### config.mk
export PLATFORM = ihp-sg13g2
export DESIGN_NAME = servo_sweep_sequencer_flat
export DESIGN_NICKNAME = d
export VERILOG_FILES = /design/src/rtl/servo_sweep_sequencer_if.sv /design/src/rtl/servo_sweep_sequencer.sv /design/src/flat_wrapper.sv
export SDC_FILE = /design/constraint.sdc
export NUM_CORES = 1
export LEC_CHECK = 0
export BUFFER_PORTS_ARGS = -buffer_cell sg13g2_buf_4
export CORE_AREA = 18 18 140 143
export CTS_BUF_LIST = sg13g2_buf_4 sg13g2_buf_8
export CTS_CLUSTER_DIAMETER = 40
export CTS_CLUSTER_SIZE = 4
export DETAILED_ROUTE_END_ITERATION = 10
export DIE_AREA = 0 0 158 161
export GPL_ROUTABILITY_DRIVEN = 1
export PLACE_DENSITY_LB_ADDON = 0.2
export SYNTH_ARGS = -nofsm -noshare
export SYNTH_HDL_FRONTEND = slang
export SYNTH_SLANG_ARGS = --single-unit
### constraint.sdc
create_clock -name clk -period 2.5 [get_ports clk]
set_input_delay 0.25 -clock clk [delete_from_list [all_inputs] [get_ports clk]]
set_output_delay 0.25 -clock clk [all_outputs]
set_load 0.005 [all_outputs]
### src/rtl/servo_sweep_sequencer_if.sv
// Avalon-MM slave bus between the Nios II interconnect and the servo sweep sequencer.
// Reads are combinational (latency 0), so readdata is driven by the slave in the read cycle.
interface servo_sweep_sequencer_if;
    logic [1:0]  address;
    logic        write;
    logic [31:0] writedata;
    logic        read;
    logic [31:0] readdata;

    modport master (
        output address,
        output write,
        output writedata,
        output read,
        input  readdata
    );

    modport slave (
        input  address,
        input  write,
        input  writedata,
        input  read,
        output readdata
    );
endinterface

### src/rtl/servo_sweep_sequencer.sv
// Sweeps the servo angle between MIN and MAX one degree per frame, pausing at each
// endpoint with an interrupt until software acknowledges by clearing irq_pending.
module servo_sweep_sequencer #(
    parameter int CLK_PER_STEP = 1_000_000,
    parameter int ANGLE_LIMIT  = 180
) (
    input  logic                          clk,
    input  logic                          reset,
    servo_sweep_sequencer_if.slave        bus,
    output logic                          irq,
    output logic [7:0]                    angle,
    output logic                          angle_step
);
    localparam int                CNT_W    = $clog2(CLK_PER_STEP);
    localparam logic [CNT_W-1:0]  CNT_LAST = CNT_W'(CLK_PER_STEP - 1);
    localparam logic [7:0]        LIMIT    = 8'(ANGLE_LIMIT);

    typedef enum logic [2:0] {
        S_IDLE,
        S_UP,
        S_WAIT_TOP,
        S_DOWN,
        S_WAIT_BOT
    } state_t;

    state_t           state_reg, state_next;
    logic [7:0]       angle_reg, angle_next;
    logic [CNT_W-1:0] cnt_reg, cnt_next;
    logic             pending_reg, pending_next;
    logic             dir_reg, dir_next;
    logic             step_reg, step_next;
    logic [7:0]       min_reg, max_reg;
    logic             run_reg, irq_en_reg;

    logic [2:0]       wr_sel;
    logic [7:0]       wdata_clamped;
    logic             tick;
    logic             unused_wdata;

    genvar gi;
    generate
        for (gi = 0; gi < 3; gi++) begin : g_wr_sel
            assign wr_sel[gi] = bus.write && (bus.address == 2'(gi));
        end
    endgenerate

    assign wdata_clamped = (bus.writedata[7:0] > LIMIT) ? LIMIT : bus.writedata[7:0];
    assign unused_wdata  = ^{bus.writedata[31:10], bus.writedata[8]};
    assign tick          = (cnt_reg == CNT_LAST);

    always_ff @(posedge clk) begin
        if (reset) begin
            state_reg   <= S_IDLE;
            angle_reg   <= 8'd0;
            cnt_reg     <= '0;
            pending_reg <= 1'b0;
            dir_reg     <= 1'b1;
            step_reg    <= 1'b0;
            min_reg     <= 8'd45;
            max_reg     <= 8'd135;
            run_reg     <= 1'b0;
            irq_en_reg  <= 1'b0;
        end else begin
            state_reg   <= state_next;
            angle_reg   <= angle_next;
            cnt_reg     <= cnt_next;
            pending_reg <= pending_next;
            dir_reg     <= dir_next;
            step_reg    <= step_next;
            if (wr_sel[0]) min_reg <= wdata_clamped;
            if (wr_sel[1]) max_reg <= wdata_clamped;
            if (wr_sel[2]) begin
                run_reg    <= bus.writedata[0];
                irq_en_reg <= bus.writedata[1];
            end
        end
    end

    always_comb begin
        state_next   = state_reg;
        angle_next   = angle_reg;
        cnt_next     = cnt_reg;
        pending_next = pending_reg;
        dir_next     = dir_reg;
        step_next    = 1'b0;

        // W1C first so that an endpoint set in the same cycle overrides it.
        if (wr_sel[2] && bus.writedata[9]) pending_next = 1'b0;

        if (!run_reg) begin
            state_next = S_IDLE;
            cnt_next   = '0;
        end else begin
            unique case (state_reg)
                S_IDLE: begin
                    angle_next = min_reg;
                    dir_next   = 1'b1;
                    step_next  = 1'b1;
                    cnt_next   = '0;
                    state_next = S_UP;
                end
                S_UP: begin
                    cnt_next = tick ? '0 : cnt_reg + CNT_W'(1);
                    if (tick) begin
                        if ({1'b0, angle_reg} + 9'd1 >= {1'b0, max_reg}) begin
                            angle_next   = max_reg;
                            pending_next = 1'b1;
                            step_next    = (max_reg != angle_reg);
                            state_next   = S_WAIT_TOP;
                        end else begin
                            angle_next = angle_reg + 8'd1;
                            step_next  = 1'b1;
                        end
                    end
                end
                S_WAIT_TOP: begin
                    cnt_next = '0;
                    if (!pending_reg) begin
                        dir_next   = 1'b0;
                        state_next = S_DOWN;
                    end
                end
                S_DOWN: begin
                    cnt_next = tick ? '0 : cnt_reg + CNT_W'(1);
                    if (tick) begin
                        // angle-1 <= MIN rewritten as angle <= MIN+1 to avoid wrap at 0
                        if (angle_reg == 8'd0 || {1'b0, angle_reg} <= {1'b0, min_reg} + 9'd1) begin
                            angle_next   = min_reg;
                            pending_next = 1'b1;
                            step_next    = (min_reg != angle_reg);
                            state_next   = S_WAIT_BOT;
                        end else begin
                            angle_next = angle_reg - 8'd1;
                            step_next  = 1'b1;
                        end
                    end
                end
                S_WAIT_BOT: begin
                    cnt_next = '0;
                    if (!pending_reg) begin
                        dir_next   = 1'b1;
                        state_next = S_UP;
                    end
                end
                default: state_next = S_IDLE;
            endcase
        end
    end

    always_comb begin
        bus.readdata = 32'd0;
        if (bus.read) begin
            case (bus.address)
                2'd0:    bus.readdata = {24'd0, min_reg};
                2'd1:    bus.readdata = {24'd0, max_reg};
                2'd2:    bus.readdata = {22'd0, pending_reg, dir_reg, 6'd0, irq_en_reg, run_reg};
                default: bus.readdata = {24'd0, angle_reg};
            endcase
        end
    end

    assign irq        = pending_reg & irq_en_reg;
    assign angle      = angle_reg;
    assign angle_step = step_reg;
endmodule

### src/flat_wrapper.sv
// flat-port wrapper written by rule: the top's interface ports become plain ports
module servo_sweep_sequencer_flat 
#(
    parameter int CLK_PER_STEP = 1_000_000,
    parameter int ANGLE_LIMIT  = 180
)
  (clk, reset, irq, angle, angle_step, bus_address, bus_write, bus_writedata, bus_read, bus_readdata);
  servo_sweep_sequencer_if bus_i ();
  input  logic clk;
  input  logic reset;
  output logic irq;
  output logic [7:0] angle;
  output logic angle_step;
  input wire logic [$bits(bus_i.address)-1:0] bus_address;
  input wire logic [$bits(bus_i.write)-1:0] bus_write;
  input wire logic [$bits(bus_i.writedata)-1:0] bus_writedata;
  input wire logic [$bits(bus_i.read)-1:0] bus_read;
  output wire logic [$bits(bus_i.readdata)-1:0] bus_readdata;
  assign bus_i.address = bus_address;
  assign bus_i.write = bus_write;
  assign bus_i.writedata = bus_writedata;
  assign bus_i.read = bus_read;
  assign bus_readdata = bus_i.readdata;
  servo_sweep_sequencer #(.CLK_PER_STEP(CLK_PER_STEP), .ANGLE_LIMIT(ANGLE_LIMIT)) u_core (.clk(clk), .reset(reset), .bus(bus_i), .irq(irq), .angle(angle), .angle_step(angle_step));
endmodule
Word-level counts from Yosys, hierarchy flattened --
Cells that the tools add are included.
Storage, ports and cells: word-level logic and storage cells 84, output and inout bits 42, register bits after elaboration 52
Operators by class: mux-type cells 32, reduce and logical (&&, ||, !) cells 17, bitwise logic cells 2, equal/unequal tests 15, add/subtract/negate cells 5, $lt $le $gt $ge 3
Operator list (count):
- $mux W8 | 5
- $pmux W20 S2 | 1
- $mux W32 | 1
- $pmux W10 S3 | 1
- $pmux W8 S3 | 1
- $add A20 B1 Y20 const B | 1
- $eq A20 B20 Y1 const B | 1
- $mux W20 | 1
- $add A8 B1 Y9 const B | 2
- $mux W3 | 6
- $ne A8 B8 Y1 | 2
- $pmux W3 S5 | 1
- $mux W1 | 12
- $ge A9 B8 Y1 | 1
- $le A8 B9 Y1 | 1
- $add A8 B1 Y8 const B | 1
- $gt A8 B8 Y1 const B | 1
- $logic_not A8 Y1 | 1
- $ne A2 B1 Y1 const B | 4
- $reduce_and A4 Y1 | 2
- $sub A8 B1 Y8 const B | 1
- $eq A3 B2 Y1 const B | 2
- $pmux W1 S3 | 2
- $reduce_and A6 Y1 | 1
- 16 further kinds | 22

Logic depth before layout (Yosys ltp) --
Gate-level depths: netlist (run 1).
word-level depth 8, mapped depth 12, mapped depth without buffers 8

Least setup slack after synthesis (run 1) --
OpenSTA, ideal clock, no wires.
path type reg2reg, start point register u_core.angle_reg[1] (netlist: u_core.angle[1]), end point register u_core.angle_reg[3] (netlist: u_core.angle[3]), cell stages (with the launch flop) 12, setup time 0.117 ns, path slack 0.899 ns, period minus slack after synthesis 1.601 ns, required time 2.383 ns, path buffers 3, arrival time 1.485 ns, cell sequence dfrbpq_1 buf_8 and4_1 buf_2 nand3_1 buf_1 mux2_1 a21o_2 nor3_2 nor2_2 a221oi_1 a21o_1
Between the ends: longest elaborated chain between the ends 5, elaborated cells between the ends (all ways) 12, classes of those cells add/sub (3); order compare (2); mux (5); reduce/logical (2)
Ends and longest elaborated chain:
- start, declared | RTL line servo_sweep_sequencer.sv:27 | logic [7:0] angle_reg, angle_next;
- start signal, assigned | RTL line servo_sweep_sequencer.sv:65 | angle_reg <= angle_next;
- $add A8 B1 Y9 (tied with other cells) | RTL line servo_sweep_sequencer.sv:105 | if ({1'b0, angle_reg} + 9'd1 >= {1'b0, max_reg}) begin
- $ge A9 B8 Y1 / $logic_or A1 B1 Y1 (equally long branches) | RTL line servo_sweep_sequencer.sv:105, servo_sweep_sequencer.sv:127
- $mux W8, on equally long branches | RTL line servo_sweep_sequencer.sv:105, servo_sweep_sequencer.sv:127
- $mux W8, on equally long branches | RTL line servo_sweep_sequencer.sv:104, servo_sweep_sequencer.sv:125
- $pmux W8 S3 * | RTL line servo_sweep_sequencer.sv:94 | unique case (state_reg)
Every way passes the cells marked *; elsewhere a longest branch is shown, timed or not. The select of a mux whose other input is x is not followed. A chain may end at the register's enable or synchronous reset.

Final worst setup path (run 1) --
start point register u_core.angle_reg[2] (netlist: u_core.angle[2]), end point register u_core.angle_reg[1] (netlist: u_core.angle[1])
Same word-level chain as after synthesis.

==> out/results.tsv, run 1 <==
metric	value	unit
worst-path-buf-inv	3	
clk_pin_slew	0.06	ns
drv_cap	0	
finalCritPeriodShare	81.89	%
drv_slew	0	
ios	80	
clk_path_buf_depth	2	
postCtsSetupBuffers	0	
crit_path_end_kind	register	
required	2.58	ns
avgRoutedWirePerCell	22.68	um
postCtsHoldBufs	0	
fanout_violations	0	
port_buffers	34	
worstSkewPairLatency	0.24	ns
area_growth	9.779	%
netlist_area	0.008052	sq mm
rows	32	
fin_ws	0.4528	ns
grt_max_degree	9	
worst_slew_pin_slew	0.3751	ns
grt_antenna_before_repair	0	
fin_tns_setup	0	ns
cp.arrival	2.13	ns
grt_overflow_total	0	
drtPass1Iterations	4	
status	complete, no violations	
crit_path_start_kind	register	
track_usage	8.715	%
max_slew_margin	85.04	%
synth_ff_type	dfrbpq_1	
wirelength	16030	um
core-area	0.01469	sq mm
setup_viol	0	
critPathSlowestCell	dfrbpq_1	
die_h	161	um
root_buffer	buf_4	
grt_pass1_vias	4271	
p_leak	0.3990	uW
grt_pass1_wl	26340	um
cts.repair.resized	0	
ys_seq_area_share	31.64	%
numCtsBuffers	9	
drive_gt1_share	7.072	%
hold_viol_final	0	
path_common_cell	a221oi_1	
syn_avg_cell_area	12.80	sq um
netlist_top_cells_area	dfrbpq_1 (32%), nor2_1 (6.1%), a21oi_1 (6.0%), buf_1 (5.9%), o21ai_1 (4.6%)	
post-place-ws	0.4904	ns
ir_drop	3.314	mV
fmax	488.5	MHz
cpLargestDelayFamily	compound AO/OA/AOI/OAI gates	
dp_hpwl	12800	um
synth_top_area_share	31.64	%
viasPerCell	6.127	
taps	0	
vias	4332	
initial_core_util	54.82	%
gp_congestion	0.5439	
synth.most_common_cell	nor2_1	
final_cells	707	
largest_reg_flops	20	
slowest_delay	0.27	ns
skew	0.01163	ns
synth_top_area_cell	dfrbpq_1	
crit_fanout	8	
antenna_cells	0	
cp_cell_sequence	buf_1 > inv_1 > a221oi_1 > a221oi_1 > or3_1 > a21o_1 > buf_1 > mux2_1 > a221oi_1 > a221oi_1	
post-route-drc-count	0	
worstHoldPathType	in2reg	
cts_tree	done	
cts_sinks	52	
ctsHtreeMaxLevel	3	
fp.dieW	158	um
die_area	0.02544	sq mm
period_needed	2.047	ns
synth_common_cells	nor2_1 (68), buf_1 (65), a21oi_1 (53)	
nNetsFinal	743	
rsz0062_at_grt	no	
drt_first_iter_violations	385	
synth_cells	629	
dp.cells	694	
powerDensity	188.9	mW/mm^2
synth_warnings	1	
synth.ff_latch_count	52	
yosysUniqueCellTypes	36	
path_class	reg2reg	
postRouteAntennaNets	0	
## per-layer routing
metal | up-vias | wire (um) | track usage (%)
Metal1 | 2251 | - | -
Metal2 | 1934 | 7506 | 20.17
Metal3 | 147 | 7734 | 14.85
Metal4 | 0 | 793 | 0.3318
Metal5 | - | 0 | 0
## layout make-up
| class | count | area [sq um] |
|---|---|---|
| Fill cell | 815 | 5850 |
| Multi-Input combinational cell | 461 | 4639 |
| Sequential cell | 52 | 2547 |
| Timing Repair Buffer | 74 | 783.8 |
| Tie cell | 74 | 537.1 |
| Inverter | 33 | 179.6 |
| Clock buffer | 9 | 130.6 |
| Clock inverter | 4 | 21.77 |
## cell usage in the layout, fill, tap and decap left out
master and instances:
nor2_1 68, a21oi_1 53, dfrbpq_1 52, tiehi 52, nand2_1 45, buf_4 43, o21ai_1 41, buf_1 40
inv_1 37, nor2b_1 25, tielo 22, and2_1 20, a221oi_1 20, nand2b_1 19, nand3_1 19, xnor2_1 19
nor3_1 17, nand4_1 17, a22oi_1 14, a21o_1 14, or2_1 12, mux2_1 10, nor4_1 9, xor2_1 9
nand3b_1 7, and3_1 5, or3_1 5, and4_1 4, mux4_1 2, nor3_2 2, a21oi_2 2, nor4_2 1
a21o_2 1, nor2_2 1
## power by group
group	internal, uW	switching (uW)	total [uW]
registers	1120	16.1	1140
clock network	138	197	336
logic	86.3	111	197
total	1350	324	1670
## worst min-delay path, stage by stage
cell     delay (ns)
buf_4          0.06
nand2_1        0.03
a21oi_1        0.05
## cells by family after synthesis
| kind of cell | after synthesis | share of synthesized area [%] |
|---|---|---|
| xor gates and xnor gates | 28 | 5.048 |
| other | 2 | 0.1803 |
| DFF | 52 | 31.64 |
| muxes | 12 | 3.200 |
| AOI/OAI and AO/OA | 145 | 18.83 |
| buffers and inverters | 114 | 10.57 |
| and+or+nand+nor | 276 | 30.53 |
## per-stage QoR
step           power [uW]  hold slack (ns)  cell area (sq um)  util, %
6_report             1670           0.1990               8840    60.18
5_1_grt              1737           0.1777               8840    60.18
4_1_cts              1677           0.1845               8840    60.18
3_5_place_dp         1346           0.3199               8687    59.14
3_3_place_gp         1341           0.3060               8687    59.14
2_1_floorplan        1298           0.2862               8575        -
## path summary, 6_finish.rpt
path	start	end	slack (ns)	depth (start not counted)
setup / recovery	u_core.angle[2]$_SDFFE_PP0P_	u_core.angle[1]$_SDFFE_PP0P_	0.45	10
hold / removal	bus_writedata[1]	u_core.irq_en_reg$_SDFFE_PP0P_	0.20	3
setup reg to reg	u_core.angle[2]$_SDFFE_PP0P_	u_core.angle[1]$_SDFFE_PP0P_	0.45	10
hold reg to reg	u_core.irq_en_reg$_SDFFE_PP0P_	u_core.irq_en_reg$_SDFFE_PP0P_	0.34	2
Note: power is estimated with default switching activity, not from simulation.
==> run 2: changes to the inputs <==
Settings changed: ABC_AREA set to 1, CORE_AREA 18 18 140 143 to 18 18 134 137, DIE_AREA 0 0 158 161 to 0 0 152 155.
Clock period 2.5 ns to 1.9 ns, I/O delays scaled along.
==> run 2 against run 1 <==
Against the previous run: via count fell by 5.5%; critical endpoint is now u_core.angle[5]$_SDFFE_PP0P_; final cell count rose by 1.1%; combinational power is 52% higher; synthesized cell count shrank 3.2%; non-clock buffer count down 2; hold slack lost 0.057 ns; global-route usage up 0.14 points; die area decreased by 7.4%; area after synthesis down 10%; maximum frequency increased by 16%; sequential share of layout area is 2.2 points higher.
==> out/results.tsv, run 2 <==
metric	value	unit
fanout_violations	0	
ios	80	
fmax	567.1	MHz
viasPerCell	5.727	
finalPower	2249	uW
path_class	reg2reg	
netlist_area	0.007243	sq mm
pwr-share-comb	13.3	%
finalCritPeriodShare	92.80	%
postRouteAntennaNets	0	
fin_util	60.58	%
r2r_cells	14	
skew	0.007945	ns
dp_hpwl	12320	um
post-route-drc-count	0	
clk_path_buf_depth	2	
worstHoldPathType	in2reg	
switchingPower	462.9	uW
clk_pin_slew	0.05	ns
holdWs	0.1424	ns
status	complete, no violations	
powerDensity	273.9	mW/mm^2
synth_warnings	1	
layout_commonest_cell	nand2_1	
period_needed	1.763	ns
p_clk_share	19.1	%
wirelength	14970	um
drive_gt1_share	8.392	%
switching_share	20.58	%
p_int	1786	uW
post-place-ws	0.1243	ns
synth_common_cells	nand2_1 (125), inv_1 (71), nor2_1 (66)	
min_from	bus_writedata[0]	
track_usage	8.858	%
grt_overflow_total	0	
ctsHtreeMaxLevel	3	
grt_pass1_vias	4087	
crit_fanout	8	
sequentialPowerShare	67.5	%
syn_avg_cell_area	11.89	sq um
metal2Wirelength	7121	um
synth_compound_area_share	15.70	%
p_leak	0.3618	uW
crit_path_start_kind	register	
root_buffer	buf_4	
synthMuxAreaShare	0	%
synth-xor-area-share	2.605	%
synth_simple_gate_area_share	34.12	%
taps	0	
die_h	155	um
port_buffers	34	
drt_first_iter_violations	230	
wl_metal4	718	um
rsz0062_at_grt	yes	
vias	4095	
path_common_cell	nor2_1	
mostFrequentLayoutCells	nand2_1 (124), inv_1 (74), nor2_1 (66)	
synth.most_common_cell	nand2_1	
regArea	0.002549	sq mm
ir_drop	6.580	mV
synth.ff_latch_count	52	
cp_cell_sequence	nand3_1 > nor2_2 > nand4_1 > nand2_1 > nor2_1 > nor2_1 > nand2_1 > nand2_2 > nand2_2 > nand2b_1 > nand3_1 > nand2_1 > nor2_1 > nor2_1	
drv_slew	0	
hold_depth	3	
fin_tns_setup	0	ns
grt_antenna_before_repair	0	
slowest_delay	0.24	ns
netlist_top_cells_area	dfrbpq_1 (35%), nand2_1 (13%), a21oi_1 (7.8%), nor2_1 (6.6%), nand3_1 (6.5%)	
critPathSlowestCell	nand3_1	
cts_sinks	52	
crit_path_end_kind	register	
fill_cells	769	
grt_pass1_wl	24520	um
multi_input_area	0.003801	sq mm
r2r_setup_slack	0.14	ns
cts_tree	done	
core-area	0.01356	sq mm
synth_ff_type	dfrbpq_1	
grt_max_degree	9	
drv_cap	0	
setup_viol	0	
largest_reg_flops	20	
area_growth	13.38	%
min_to	u_core.max_reg[0]$_SDFFE_PP1P_	
required	2.02	ns
synth_top_area_cell	dfrbpq_1	
drtPass1Iterations	4	
fp.dieW	152	um
r2r_end	u_core.angle[5]$_SDFFE_PP0P_	
antenna_cells	0	
initial_core_util	53.43	%
synth_top_area_share	35.17	%
rows	31	
ys_seq_area_share	35.17	%
gp_congestion	0.5367	
synth_cells	609	
synth_comb_area_leader	simple AND/OR/NAND/NOR gates	
avgRoutedWirePerCell	20.94	um
rr_startpoint	u_core.angle[1]$_SDFFE_PP0P_	
worst_slew_pin_slew	0.3370	ns
fin_ws	0.1368	ns
die_area	0.02356	sq mm
numCtsBuffers	9	
top_layer	Metal4	
max_slew_margin	86.56	%
hold_viol_final	0	
cp.arrival	1.88	ns
yosysUniqueCellTypes	32	
worstSkewPairLatency	0.24	ns
metal3WireLength	7131	um
nNetsFinal	751	
[run 2: cell types whose count changed after synthesis, sizes merged, moves of 18 or more]
cell | before | now
nand2 | 45 | 128
inv | 33 | 72
nand3 | 19 | 52
buf | 81 | 51
and2 | 20 | 1
nor2b | 25 | 7
[run 2: what timing repair did]
item	4_1_cts	5_1_grt
resized for setup	0	3
setup buffers	0	1
endpoints found under the setup margin	0	9
hold buffers	0	0
[run 2: routing by layer]
| layer | vias up | track usage (%) |
|---|---|---|
| Metal5 | - | 0 |
| Metal4 | 0 | 0.2573 |
| Metal3 | 126 | 14.71 |
| Metal2 | 1811 | 21.34 |
| Metal1 | 2158 | - |
[run 2: kinds of logic after synthesis]
kind of cell              count (synthesis)
buffers and inverters                   123
AOI/OAI and AO/OA                       118
DFF                                      52
xor gates and xnor gates                 13
other                                     2
and+or+nand+nor                         301
[run 2: cell type report]
type	count	share of cell area [%]
clock buffer	9	1.591
inverter	72	4.817
clock inverter	4	0.2651
timing repair buffer	72	9.456
tie	74	6.540
sequential	52	31.04
multi-input combinational	432	46.29
[run 2: metrics by stage]
step | instance area [sq um] | std cells
floorplan | 7766 | 681
global placement | 8045 | 701
detailed placement | 8045 | 701
CTS | 8197 | 714
global route | 8212 | 715
finish | 8212 | 715
[run 2: how the worst max path moves through the flow]
stage / startpoint / to / slack [ns] / depth (start not counted)
final: u_core.angle[1]$_SDFFE_PP0P_ / u_core.angle[5]$_SDFFE_PP0P_ / 0.14 / 14
after global routing: u_core.angle[1]$_SDFFE_PP0P_ / u_core.angle[4]$_SDFFE_PP0P_ / -0.0005 / 14
after CTS: u_core.angle[2]$_SDFFE_PP0P_ / u_core.angle[5]$_SDFFE_PP0P_ / 0.1 / 14
after detailed placement: u_core.angle[1]$_SDFFE_PP0P_ / u_core.angle[5]$_SDFFE_PP0P_ / 0.12 / 14
after global placement: u_core.angle[2]$_SDFFE_PP0P_ / u_core.angle[5]$_SDFFE_PP0P_ / 0.17 / 14
after floorplan: u_core.angle[2]$_SDFFE_PP0P_ / u_core.state_reg[1]$_SDFFE_PP0P_ / 0.43 / 12
[run 2: power groups by stage]
stage | Sequential (uW) | Combinational [uW] | Clock [uW]
finish | 1520 | 300 | 430
global route | 1520 | 338 | 492
CTS | 1520 | 291 | 453
detailed placement | 1540 | 290 | 0
global placement | 1540 | 283 | 0
floorplan | 1520 | 224 | 0
[run 2: worst max-delay path, delay by kind of cell (launching register included)]
family           cells  cell delay [ns]
DFF                  1             0.21
and+or+nand+nor     14             1.42
==> run 3: changes to the inputs <==
Settings changed: CORE_AREA 18 18 134 137 to 30 30 142 145, DIE_AREA 0 0 152 155 to 0 0 172 175.
==> run 3 against run 2 <==
Against the previous run: via count is 1.5% higher; non-clock buffer count stayed put; critical path depth decreased by 1; critical endpoint is now u_core.angle[6]$_SDFFE_PP0P_; largest power group unchanged; worst setup slack better by 0.034 ns; total power barely moved; maximum frequency rose by 2.0%; final cell count did not move; sequential share of layout area about the same; hold slack worse by 0.0055 ns.
==> out/results.tsv, run 3 (same netlist as run 2, synthesis figures left out) <==
metric	value	unit
worstSkewPairLatency	0.24	ns
final_cells	715	
clk_path_buf_depth	2	
fin_ws	0.1710	ns
regArea	0.002547	sq mm
skew	0.01113	ns
fmax	578.4	MHz
cp.arrival	1.86	ns
fill_cells	702	
clk_pin_slew	0.06	ns
pwr-share-comb	13.1	%
rows	30	
switching_share	20.67	%
track_usage	6.977	%
grt_overflow_total	0	
post-route-drc-count	0	
numCtsBuffers	9	
core-area	0.01263	sq mm
status	complete, no violations	
rsz0062_at_grt	no	
grt_antenna_before_repair	0	
mostFrequentLayoutCells	nand2_1 (125), inv_1 (75), nor2_1 (66)	
gp_congestion	0.5511	
setup_viol	0	
dp.cells	701	
taps	0	
postRouteAntennaNets	0	
crit_cells	13	
p_int	1783	uW
drive_gt1_share	8.112	%
drv_slew	0	
sequentialPowerShare	67.6	%
worst-path-buf-inv	1	
crit_fanout	8	
period_needed	1.729	ns
fp.dieW	172	um
path_class	reg2reg	
wirelength	15550	um
layout_commonest_cell	nand2_1	
required	2.03	ns
grt_pass1_vias	4055	
postCtsHoldBufs	0	
r2r_cells	13	
port_buffers	34	
fin_tns_setup	0	ns
worst_slew_pin_slew	0.2686	ns
dp_hpwl	12840	um
area_growth	13.30	%
worstHoldPathType	in2reg	
p_clk_share	19.3	%
nNetsFinal	751	
avgRoutedWirePerCell	21.75	um
powerDensity	273.9	mW/mm^2
initial_core_util	57.36	%
cp_cell_sequence	nand3_1 > nor2_2 > nand4_1 > buf_2 > xnor2_1 > a21oi_1 > nand2_2 > nand2_2 > nand2_1 > nand3_1 > nand2_1 > nor2b_1 > nor2_1	
drt_first_iter_violations	229	
drtPass1Iterations	5	
ctsHtreeMaxLevel	3	
largest_reg_flops	20	
cts_sinks	52	
switchingPower	464.6	uW
grt_pass1_wl	24570	um
ios	80	
cts_tree	done	
antenna_cells	0	
drv_cap	0	
slowest_delay	0.24	ns
finalCritPeriodShare	91.00	%
die_h	175	um
grt_max_degree	9	
die_area	0.03010	sq mm
multi_input_area	0.003805	sq mm
vias	4156	
max_slew_margin	89.29	%
viasPerCell	5.813	
cpLargestDelayFamily	simple AND/OR/NAND/NOR gates	
root_buffer	buf_4	
fanout_violations	0	
crit_path_start_kind	register	
critPathSlowestCell	dfrbpq_1	
hold_depth	3	
post-place-ws	0.1755	ns
hold_viol_final	0	
p_leak	0.3041	uW
ir_drop	6.610	mV
crit_path_end_kind	register	
-- run 3: cell types whose count changed in the layout (fill, tap and decap cells not counted) --
cell | previous run | this run
buf_2 | 0 | 1
buf_4 | 44 | 43
dfrbpq_1 | 51 | 52
dfrbpq_2 | 1 | 0
inv_1 | 74 | 75
inv_2 | 2 | 1
nand2_1 | 124 | 125
nand2_2 | 4 | 3
nor3_1 | 12 | 11
nor3_2 | 2 | 3
-- run 3: power by group through the flow --
stage / Sequential, uW / Combinational, uW / Clock, uW
global route: 1520 / 330 / 481
finish: 1520 / 295 / 433
detailed placement: 1540 / 285 / 0
CTS: 1520 / 287 / 449
global placement: 1540 / 280 / 0
floorplan: 1520 / 224 / 0
-- run 3: worst paths after layout --
| path | end | startpoint | slack [ns] |
|---|---|---|---|
| setup reg to reg | u_core.angle[6]$_SDFFE_PP0P_ | u_core.angle[2]$_SDFFE_PP0P_ | 0.17 |
| setup / recovery | u_core.angle[6]$_SDFFE_PP0P_ | u_core.angle[2]$_SDFFE_PP0P_ | 0.17 |
| hold reg to reg | u_core.cnt_reg[19]$_SDFFE_PP0P_ | u_core.cnt_reg[19]$_SDFFE_PP0P_ | 0.30 |
| hold / removal | u_core.max_reg[0]$_SDFFE_PP1P_ | bus_writedata[0] | 0.14 |
-- run 3: worst reg2reg max path: cells and delay by family, from the launching register on --
| family | cells | stage delay [ns] |
|---|---|---|
| flip-flops | 1 | 0.24 |
| XOR/XNOR | 1 | 0.10 |
| AND/OR/NAND/NOR | 10 | 1.05 |
| buffers and inverters | 1 | 0.13 |
| AO/OA/AOI/OAI | 1 | 0.09 |
-- run 3: final cells by class --
cell class,instances,area share [%]
Sequential cell,52,31.04
Tie cell,74,6.544
Timing Repair Buffer,72,9.396
Clock inverter,4,0.2653
Multi-Input combinational cell,432,46.36
Clock buffer,9,1.592
Inverter,72,4.798
-- run 3: timing repair --
| item | in CTS | in global routing |
|---|---|---|
| resized for setup | 0 | 1 |
| endpoints found under the setup margin | 0 | 8 |
| setup buffers | 0 | 1 |
-- run 3: layer usage --
| layer | track usage, % | wire, um | up-vias |
|---|---|---|---|
| Metal5 | 0 | 0 | - |
| Metal2 | 15.67 | 7117 | 1854 |
| Metal1 | - | - | 2149 |
| Metal4 | 0 | 720 | 0 |
| Metal3 | 12.48 | 7710 | 153 |
-- run 3: through the flow --
step | utilization [%] | hold slack (ns) | cell area (sq um) | power, uW
floorplan | - | 0.2734 | 7766 | 1748
global placement | 63.65 | 0.2871 | 8038 | 1819
detailed placement | 63.65 | 0.2953 | 8038 | 1826
CTS | 64.86 | 0.1204 | 8190 | 2254
global route | 64.99 | 0.1263 | 8207 | 2332
finish | 64.99 | 0.1369 | 8207 | 2248
